[src/rtl/ctrl_pipe.sv]
// rtl/ctrl_pipe.sv - control-bundle pipeline (E, M, W ...) with per-stage stall, flush and bubble insertion
//
// Parameters:
//   WIDTH   control-bundle width per stage (1..64)
//   STAGES  number of pipeline register stages (1..8)
// Ports:
//   clk         single clock, rising edge
//   rst         asynchronous active-low reset
//   ctrl_in     decoded control bundle from the source stage
//   valid_in    ctrl_in holds a real instruction
//   stall_src   source stage stalled, insert a bubble into stage 0
//   stall       per-stage stall request, bit k = stage k
//   flush       per-stage flush request, bit k = stage k
//   ctrl_out    stage k bundle at [k*WIDTH +: WIDTH], zero when invalid
//   valid_out   stage k holds a real instruction
//   hold_out    effective hold per stage (combinational)
//   stall_cnt   cycles with any hold_out bit set
//   bubble_cnt  bubbles inserted into the pipe
// Configuration:
//   CTRL_PIPE_PERF_EN  when defined, stall_cnt/bubble_cnt count (saturating);
//                      otherwise both are tied to zero.

module ctrl_pipe #(
    parameter int WIDTH  = 22,
    parameter int STAGES = 3
) (
    input  logic                      clk,
    input  logic                      rst,
    input  logic [WIDTH-1:0]          ctrl_in,
    input  logic                      valid_in,
    input  logic                      stall_src,
    input  logic [STAGES-1:0]         stall,
    input  logic [STAGES-1:0]         flush,
    output logic [STAGES*WIDTH-1:0]   ctrl_out,
    output logic [STAGES-1:0]         valid_out,
    output logic [STAGES-1:0]         hold_out,
    output logic [31:0]               stall_cnt,
    output logic [31:0]               bubble_cnt
);

    logic [WIDTH-1:0]  r_ctrl [STAGES];
    logic [STAGES-1:0] r_valid;

    logic [STAGES-1:0] w_hold;
    logic [STAGES-1:0] w_bub_cond;
    logic [STAGES-1:0] w_src_valid;
    logic [WIDTH-1:0]  w_src_ctrl [STAGES];

    // A stall anywhere downstream back-pressures every upstream stage.
    always_comb begin
        w_hold = '0;
        w_hold[STAGES-1] = stall[STAGES-1];
        for (int k = STAGES - 2; k >= 0; k--) begin
            w_hold[k] = stall[k] | w_hold[k+1];
        end
    end

    assign hold_out = w_hold;

    // What each stage would load when neither flushed nor held.
    // Invalid inputs are zeroed here so ctrl is always 0 on invalid entries.
    always_comb begin
        w_bub_cond     = '0;
        w_src_valid    = '0;
        w_src_ctrl[0]  = valid_in ? ctrl_in : '0;
        w_src_valid[0] = valid_in;
        w_bub_cond[0]  = stall_src;
        for (int k = 1; k < STAGES; k++) begin
            w_src_ctrl[k]  = r_ctrl[k-1];
            w_src_valid[k] = r_valid[k-1];
            // Upstream is held, so its contents stay put; feed a bubble forward.
            w_bub_cond[k]  = w_hold[k-1];
        end
    end

    // Priority per stage: flush > hold > bubble > load.
    always_ff @(posedge clk or negedge rst) begin
        if (!rst) begin
            r_valid <= '0;
            for (int k = 0; k < STAGES; k++) begin
                r_ctrl[k] <= '0;
            end
        end else begin
            for (int k = 0; k < STAGES; k++) begin
                if (flush[k]) begin
                    r_ctrl[k]  <= '0;
                    r_valid[k] <= 1'b0;
                end else if (w_hold[k]) begin
                    r_ctrl[k]  <= r_ctrl[k];
                    r_valid[k] <= r_valid[k];
                end else if (w_bub_cond[k]) begin
                    r_ctrl[k]  <= '0;
                    r_valid[k] <= 1'b0;
                end else begin
                    r_ctrl[k]  <= w_src_ctrl[k];
                    r_valid[k] <= w_src_valid[k];
                end
            end
        end
    end

    always_comb begin
        ctrl_out = '0;
        for (int k = 0; k < STAGES; k++) begin
            ctrl_out[k*WIDTH +: WIDTH] = r_ctrl[k];
        end
    end

    assign valid_out = r_valid;

`ifdef CTRL_PIPE_PERF_EN
    logic [STAGES-1:0] w_bubble;
    logic [31:0]       w_bub_inc;
    logic [32:0]       w_bub_sum;
    logic [32:0]       w_stall_sum;
    logic [31:0]       r_stall_cnt;
    logic [31:0]       r_bubble_cnt;

    // A bubble is counted only when the bubble branch actually wins.
    always_comb begin
        w_bub_inc = '0;
        for (int k = 0; k < STAGES; k++) begin
            w_bubble[k] = !flush[k] && !w_hold[k] && w_bub_cond[k];
            w_bub_inc   = w_bub_inc + 32'(w_bubble[k]);
        end
        w_bub_sum   = {1'b0, r_bubble_cnt} + {1'b0, w_bub_inc};
        w_stall_sum = {1'b0, r_stall_cnt} + 33'(|w_hold);
    end

    always_ff @(posedge clk or negedge rst) begin
        if (!rst) begin
            r_stall_cnt  <= '0;
            r_bubble_cnt <= '0;
        end else begin
            r_stall_cnt  <= w_stall_sum[32] ? 32'hFFFF_FFFF : w_stall_sum[31:0];
            r_bubble_cnt <= w_bub_sum[32]   ? 32'hFFFF_FFFF : w_bub_sum[31:0];
        end
    end

    assign stall_cnt  = r_stall_cnt;
    assign bubble_cnt = r_bubble_cnt;
`else
    assign stall_cnt  = '0;
    assign bubble_cnt = '0;
`endif

endmodule

[config.mk]
export PLATFORM = ihp-sg13g2
export DESIGN_NAME = ctrl_pipe
export DESIGN_NICKNAME = d
export VERILOG_FILES = /design/src/rtl/ctrl_pipe.sv
export SDC_FILE = /design/constraint.sdc
export NUM_CORES = 1
export LEC_CHECK = 0
export ABC_CLOCK_PERIOD_IN_PS = 1700
export BUFFER_PORTS_ARGS = -buffer_cell sg13g2_buf_1
export CAP_MARGIN = 20
export CORE_ASPECT_RATIO = 0.6
export CORE_MARGIN = 17
export CORE_UTILIZATION = 35
export CTS_CLUSTER_DIAMETER = 40
export DETAILED_ROUTE_END_ITERATION = 10
export GPL_ROUTABILITY_DRIVEN = 0
export HOLD_SLACK_MARGIN = 0.15
export PLACE_DENSITY = 0.6
export SYNTH_ARGS = -nofsm -noshare
export SYNTH_HDL_FRONTEND = slang
export SYNTH_SLANG_ARGS = --single-unit
[constraint.sdc]
create_clock -name clk -period 1.7 [get_ports clk]
set_input_delay 0.17 -clock clk [delete_from_list [all_inputs] [get_ports clk]]
set_output_delay 0.17 -clock clk [all_outputs]
set_load 0.01 [all_outputs]
# After elaboration in Yosys (flattened, before gate mapping)
# Index checks and enable logic that the tools add are counted.
# word_totals
output_inout_bits	136
elab_cells	30
register_bits	69
# op_classes
muxes	19
bitwise_logic	2
n_eq_ne	3
# ops
cell	count
2-to-1 mux 22 bit	10
2-to-1 mux 1 bit	9
!= test 2 bit, second input constant	2
!= test 2 x 1 -> 1 bit, second input constant	1
OR 1 bit	2

# Logic depth before layout (Yosys ltp)
# Gate-level depths: netlist of the first run.
# depth
word_depth	5
ltp_mapped	5

# Worst setup path before layout of the first run
# OpenSTA, ideal clock, no wires.
# synth_timing
path_type	input-to-reg
start	input port stall[2]
end	register r_ctrl (netlist bit ctrl_out[22])
path_slack_ns	0.902
arrival_time_ns	0.670
required_ns	1.572
path_stages	4
n_path_buf	1
cell_sequence	nor4_2 -> buf_8 -> nand2_1 -> o21ai_1
# synth_via
elab_chain_len	5
elab_cells_between_ends	6
classes_between	eq/ne (1); mux (3); bitwise (2)
# synth_rtl
element	line_no	rtl
from (decl)	32	input logic [STAGES-1:0] stall,
OR 1 bit (*)	54	w_hold[k] = stall[k] | w_hold[k+1];
OR 1 bit	54	
2-to-1 mux 22 bit	91	end else if (w_bub_cond[k]) begin
2-to-1 mux 22 bit	88	end else if (w_hold[k]) begin
2-to-1 mux 22 bit	85	if (flush[k]) begin
to (signal, indexed assignment)	89	r_ctrl[k] <= r_ctrl[k];
to (signal, indexed assignment)	95	r_ctrl[k] <= w_src_ctrl[k];
to (decl)	41	logic [WIDTH-1:0] r_ctrl [STAGES];
# Mark *: on every way between the ends. The rest lies on a longest branch, timed or not. The select of a mux whose other input is x is not followed.
# A chain may end at the register's enable or synchronous reset.

# Worst setup path after layout of the first run
# layout_timing
start	input port stall[2]
end	register r_ctrl (netlist bit ctrl_out[1])
# layout_via
elab_chain_len	3
# layout_rtl
element	line_no
OR 1 bit (2 in a row)	54
!= test 2 bit (no source line)	n/a
# No other way between the ends.

==> results of run 1 <==
worst paths after layout:
path | from | to | slack [ns] | cells after the start
max | stall[2] | ctrl_out[1]$_DFFE_PN0P_ | 0.15 | 7
min | flush[1] | ctrl_out[40]$_DFFE_PN0P_ | 0.17 | 4
max reg2reg | ctrl_out[1]$_DFFE_PN0P_ | ctrl_out[1]$_DFFE_PN0P_ | 0.87 | 3
min reg2reg | ctrl_out[15]$_DFFE_PN0P_ | ctrl_out[37]$_DFFE_PN0P_ | 0.29 | 2
max in group asynchronous | rst | ctrl_out[11]$_DFFE_PN0P_ | 1.03 | 3
min in group asynchronous | rst | ctrl_out[30]$_DFFE_PN0P_ | 0.19 | 1
worst register-to-register path: stages, from the launching register on:
cell           delay, ns
dfrbpq_1            0.20
nand2b_1            0.06
o21ai_1             0.08
dlygate4sd3_1       0.37
placed cells by master, fill, tap and decap left out:
cell type and count:
nand2_1 23, nor3_2 2, nand2b_1 24, buf_16 16, o21ai_1 46, buf_8 1
or2_1 1, nor4_2 1, tielo 64, dfrbpq_1 69, dlygate4sd3_1 27, a22oi_1 23
nor2b_1 1, nand4_1 22, nand3_1 1, buf_1 141, inv_1 58, nor2_2 1
buf_2 7
power by group:
part / total (mW) / switching [mW] / internal (mW)
clock network: 2.00 / 0.579 / 1.43
registers: 2.21 / 0.00367 / 2.21
logic: 0.198 / 0.126 / 0.0712
state kept, by name (all words and copies together) (netlist names):
name and flops:
valid_out 3, ctrl_out 66
final cells by class:
type	instances	area [um2]	area share, %
multi-input combinational	145	1380	17.7
clock buffer	17	749	9.58
timing repair buffer	175	1530	19.5
tie	64	464	5.94
inverter	47	256	3.27
clock inverter	11	59.9	0.765
sequential	69	3380	43.2
per-layer routing:
metal / part of all wire [%] / global-route usage (%) / wire (um) / vias to the layer above
Metal1: - / - / - / 1413
Metal2: 53 / 17.1 / 7580 / 1179
Metal3: 47 / 12.8 / 6690 / 22
Metal4: 0.70 / 0 / 101 / 0
Metal5: 0 / 0 / 0 / -
cells by family (layout without fill, tap and decap cells):
logic type             count (synthesis)  after routing  synth area share [%]
buffers and inverters                131            250                  16.3
AND/OR/NAND/NOR                       76             76                  12.6
AO/OA/AOI/OAI                         69             69                  11.7
flip-flops                            69             69                  59.3
other                                  1             64                 0.127
per-stage QoR:
step,hold WS (ns),instance area (um2),util (%)
finish,0.169,7820,50.4
global route,0.175,7820,50.4
CTS,0.156,7820,50.4
detailed placement,0.292,6570,42.4
global placement,0.286,6570,42.4
floorplan,0.267,6160,-
==> out/qor.txt, run 1 <==
DRC errors left: 0
Post-Syn Area: 5700 um2
#FFs+latches synth: 69
worst slew pin tran: 0.451 ns
Via-to-Cell Ratio: 4.95
leakage power total: 526 nW
Cell Rows: 25
Power Density: 564 nW/um2
Hold-fix buffers, CTS: 27
Num CTS Buffers: 17
Post-synth top cells: buf_1 (74), dfrbpq_1 (69), inv_1 (47)
vias in the first global route: 2,911
critical path fanouts, max: 8
WP data required: 1.87 ns
arrival time at the worst endpoint: 1.72 ns
root buffer cell: buf_8
failing checks: max-fanout violations
clock skew: 0.00604 ns
grt ovf: 0
Max Clk Rate: 646 MHz
setup tns final: 0 ns
Cells after DPL: 473
max-fanout violation count: 1
post-CTS sizing: 0
Yosys top cell by area: dfrbpq_1
number of DRC markers in iteration 0: 125
Synth Area per Inst: 16.5 um2
Post-Synthesis Cells: 346
core area: 15,500 um2
slew margin rel.: 82.0%
Post-Layout Cell Count: 528
die width: 199 um
detailed placement HPWL: 11,300 um
largest net degree at the start of global routing: 17
Setup Viol. Count Final: 0
Tmin final: 1.55 ns
Clk Latency, worst-skew pair: 0.29 ns
Die Y: 133 um
ANT cells: 0
number of max-cap violations: 0
period utilisation layout: 91.0%
Place WS: 0.413 ns
Fin. Hold Viols: 0
Total Die Area: 26,400 um2
most numerous cell in the Yosys netlist: buf_1
antenna-violating nets left: 0
Initial DRT Pass Iterations: 6
slowest stage delay, CP: 0.41 ns
drt total wl: 14,400 um
post-synthesis sequential area ratio: 59.3%
Total GRT Usage: 7.36%
Port Buf Inserts: 103
startpoint types: input pin
postcts setup bufs: 0
average routed wire per standard cell: 27.2 um
library cells used by synthesis: 17
HP Class: input pin to register
Main synth FF type: dfrbpq_1
I/O pin cnt: 168
endpoint class of the critical path: register
most used cell, CP: dlygate4sd3_1
Fillers: 911
initial antenna violation count: 0
Max VDD drop: 6.41 mV
crit path cell chain: buf_1, nor3_2, buf_2, nand4_1, dlygate4sd3_1, o21ai_1, dlygate4sd3_1
CTS tree: built
Buf/Inv on CP: 4
overall power: 4.41 mW
post-layout net count: 551
clock slew at reported path FFs: 0.03 ns
Initial Util: 36.7%
Area Overhead vs Synth: 37.2%
RSZ-0062 raised after global routing: no
Worst Setup Path Type: input pin to register
Clock Sinks: 69
share of the synthesized area in the top cell type: 59.3%
PnR worst setup slack: 0.153 ns
CTS Buffer Depth: 2
slowest CP cell: dlygate4sd3_1
synth top area cells: dfrbpq_1 (59%), buf_1 (9.4%), o21ai_1 (7.3%), inv_1 (4.5%), a22oi_1 (4.4%)
Top Family by Delay on Critical Path: buffers and inverters
H-tree depth: 4
Final Slew Violations: 0
TAP cells: 0
share of cells above drive strength 1: 5.30%
routed vias: 2,614
synth warn: 1
first-pass GRT wire length: 21,300 um
status: finished, violations left
Power figures use the tool's default switching activity.
==> inputs of run 2 (changes only) <==
Settings changed: ABC_AREA from default to 1, ABC_CLOCK_PERIOD_IN_PS 1700 to 1490, PLACE_DENSITY 0.6 to default, PLACE_DENSITY_LB_ADDON from default to 0.15.
Clock period 1.7 ns to 1.49 ns, I/O delays scaled along.
==> run 2 against run 1 <==
Effect of this change: the run still ends with max-fanout violations unresolved; critical path depth decreased by 1; synthesized cell count increased by 15%; sequential share of layout area decreased by 1.4 points; first-iteration DRC count decreased by 8.0%; register-to-register slack got worse by 0.23 ns; count of clock-buffer cells in the layout unchanged; highest routed layer unchanged; synthesized area increased by 4.3%; global-route usage decreased by 0.27 points.
==> out/qor.txt, run 2 <==
Die Y: 135 um
die width: 202 um
simple-gate share of the synthesized area: 22.6%
share of cells above drive strength 1: 4.35%
CTS Buffer Depth: 2
setup tns final: 0 ns
RSZ-0062 raised after global routing: no
detailed placement HPWL: 11,700 um
Main synth FF type: dfrbpq_1
Clock Sinks: 69
Port Buf Inserts: 103
worst slew pin tran: 0.246 ns
HP Class: input pin to register
grt ovf: 0
largest family of logic cells by synthesized area: simple AND/OR/NAND/NOR gates
Final Slew Violations: 0
Synth Area per Inst: 15.0 um2
Setup Viol. Count Final: 0
CTS tree: built
critical path fanouts, max: 8
#FFs+latches synth: 69
Initial DRT Pass Iterations: 4
startpoint types: input pin
failing checks: max-fanout violations
Clk Latency, worst-skew pair: 0.29 ns
status: finished, violations left
synth top area cells: dfrbpq_1 (57%), nand2_1 (11%), buf_1 (9.9%), nand3_1 (7.0%), o21ai_1 (7.0%)
overall power: 5.11 mW
root buffer cell: buf_8
arrival time at the worst endpoint: 1.18 ns
first-pass GRT wire length: 21,300 um
fraction of synthesized cell area in xor and xnor cells: 0%
Post-Synthesis Cells: 397
post-layout net count: 598
Yosys top cell by area: dfrbpq_1
Area Overhead vs Synth: 36.0%
post-synthesis sequential area ratio: 56.9%
most numerous cell in the Yosys netlist: nand2_1
leakage power total: 566 nW
clock slew at reported path FFs: 0.03 ns
period utilisation layout: 88.9%
vias in the first global route: 3,111
Max VDD drop: 12.1 mV
endpoint class of the critical path: primary output
Worst Setup Path Type: input pin to primary output
ANT cells: 0
library cells used by synthesis: 14
Post-Syn Area: 5950 um2
Tmin final: 1.32 ns
drt total wl: 14,500 um
compound-gate portion of the synthesized area: 7.02%
number of max-cap violations: 0
Num CTS Buffers: 17
Fillers: 981
max-fanout violation count: 1
Post-synth top cells: nand2_1 (93), buf_1 (81), dfrbpq_1 (69)
Max Clk Rate: 755 MHz
Cell Rows: 26
Fin. Hold Viols: 0
post-synthesis mux area share: 0%
share of the synthesized area in the top cell type: 56.9%
Total GRT Usage: 7.10%
TAP cells: 0
routed vias: 2,793
commonest non-fill, non-tap cell in the layout: buf_1
Total Die Area: 27,300 um2
number of DRC markers in iteration 0: 115
slew margin rel.: 90.2%
core area: 16,500 um2
WP data required: 1.34 ns
commonest non-fill, non-tap cells in the layout: buf_1 (139), nand2_1 (93), dfrbpq_1 (69)
DRC errors left: 0
Via-to-Cell Ratio: 4.86
average routed wire per standard cell: 25.1 um
Power Density: 632 nW/um2
antenna-violating nets left: 0
clock skew: 0.00645 ns
synth warn: 1
largest net degree at the start of global routing: 17
max FFs per register: 66
I/O pin cnt: 168
Initial Util: 36.1%
initial antenna violation count: 0
H-tree depth: 4
-- run 2: layer usage --
| metal | global-route usage [%] | routed length (um) | vias to the layer above |
|---|---|---|---|
| Metal1 | - | - | 1526 |
| Metal2 | 15.5 | 7060 | 1257 |
| Metal5 | 0 | 0 | - |
| Metal4 | 0 | 80 | 0 |
| Metal3 | 13.1 | 7320 | 10 |
-- run 2: per-stage QoR --
step / hold slack, ns / utilization (%) / area (um2) / cells / setup WS [ns]
2_1_floorplan: 0.246 / - / 6400 / 460 / 0.727
5_1_grt: 0.164 / 49.1 / 8090 / 575 / 0.0758
4_1_cts: 0.156 / 49.1 / 8090 / 575 / 0.135
6_report: 0.160 / 49.1 / 8090 / 575 / 0.165
3_5_place_dp: 0.290 / 41.4 / 6820 / 519 / 0.374
3_3_place_gp: 0.288 / 41.4 / 6820 / 519 / 0.422
-- run 2: cell type report --
class,instances,area [um2],area share (%)
multi-input combinational,213,1760,21.8
clock buffer,17,749,9.26
clock inverter,11,59.9,0.740
inverter,28,152,1.88
timing repair buffer,173,1520,18.8
sequential,69,3380,41.8
tie,64,464,5.74
-- run 2: timing repair --
| item | in CTS | in global routing |
|---|---|---|
| hold buffers | 28 | 0 |
| hold endpoints to repair | 29 | 0 |
| setup buffers | 0 | 0 |
| gates resized for setup | 0 | 0 |
-- run 2: kinds of logic (layout without fill, tap and decap cells) --
group,after synthesis,count (layout)
simple gates,167,167
flops,69,69
buf+inv,114,229
other cells,1,64
compound gates,46,46
-- run 2: power breakdown --
group | switching (mW) | internal, mW
clock | 0.671 | 1.63
sequential | 0.0152 | 2.54
combinational | 0.159 | 0.100
-- run 2: critical path: stages --
cell	delay [ns]
dlygate4sd3_1	0.36
buf_1	0.10
nor2_2	0.14
nand2_2	0.12
buf_1	0.18
buf_1	0.12
-- run 2: final timing paths --
| check | start | to | slack [ns] | depth (start not counted) |
|---|---|---|---|---|
| min in group asynchronous | rst | ctrl_out[27]$_DFFE_PN0P_ | 0.23 | 1 |
| setup reg to reg | ctrl_out[43]$_DFFE_PN0P_ | ctrl_out[65]$_DFFE_PN0P_ | 0.64 | 3 |
| hold / removal | stall[0] | valid_out[0]$_DFFE_PN0P_ | 0.16 | 5 |
| max in group asynchronous | rst | ctrl_out[37]$_DFFE_PN0P_ | 0.87 | 3 |
| hold reg to reg | ctrl_out[47]$_DFFE_PN0P_ | ctrl_out[47]$_DFFE_PN0P_ | 0.29 | 2 |
| setup / recovery | stall[2] | hold_out[0] | 0.17 | 6 |
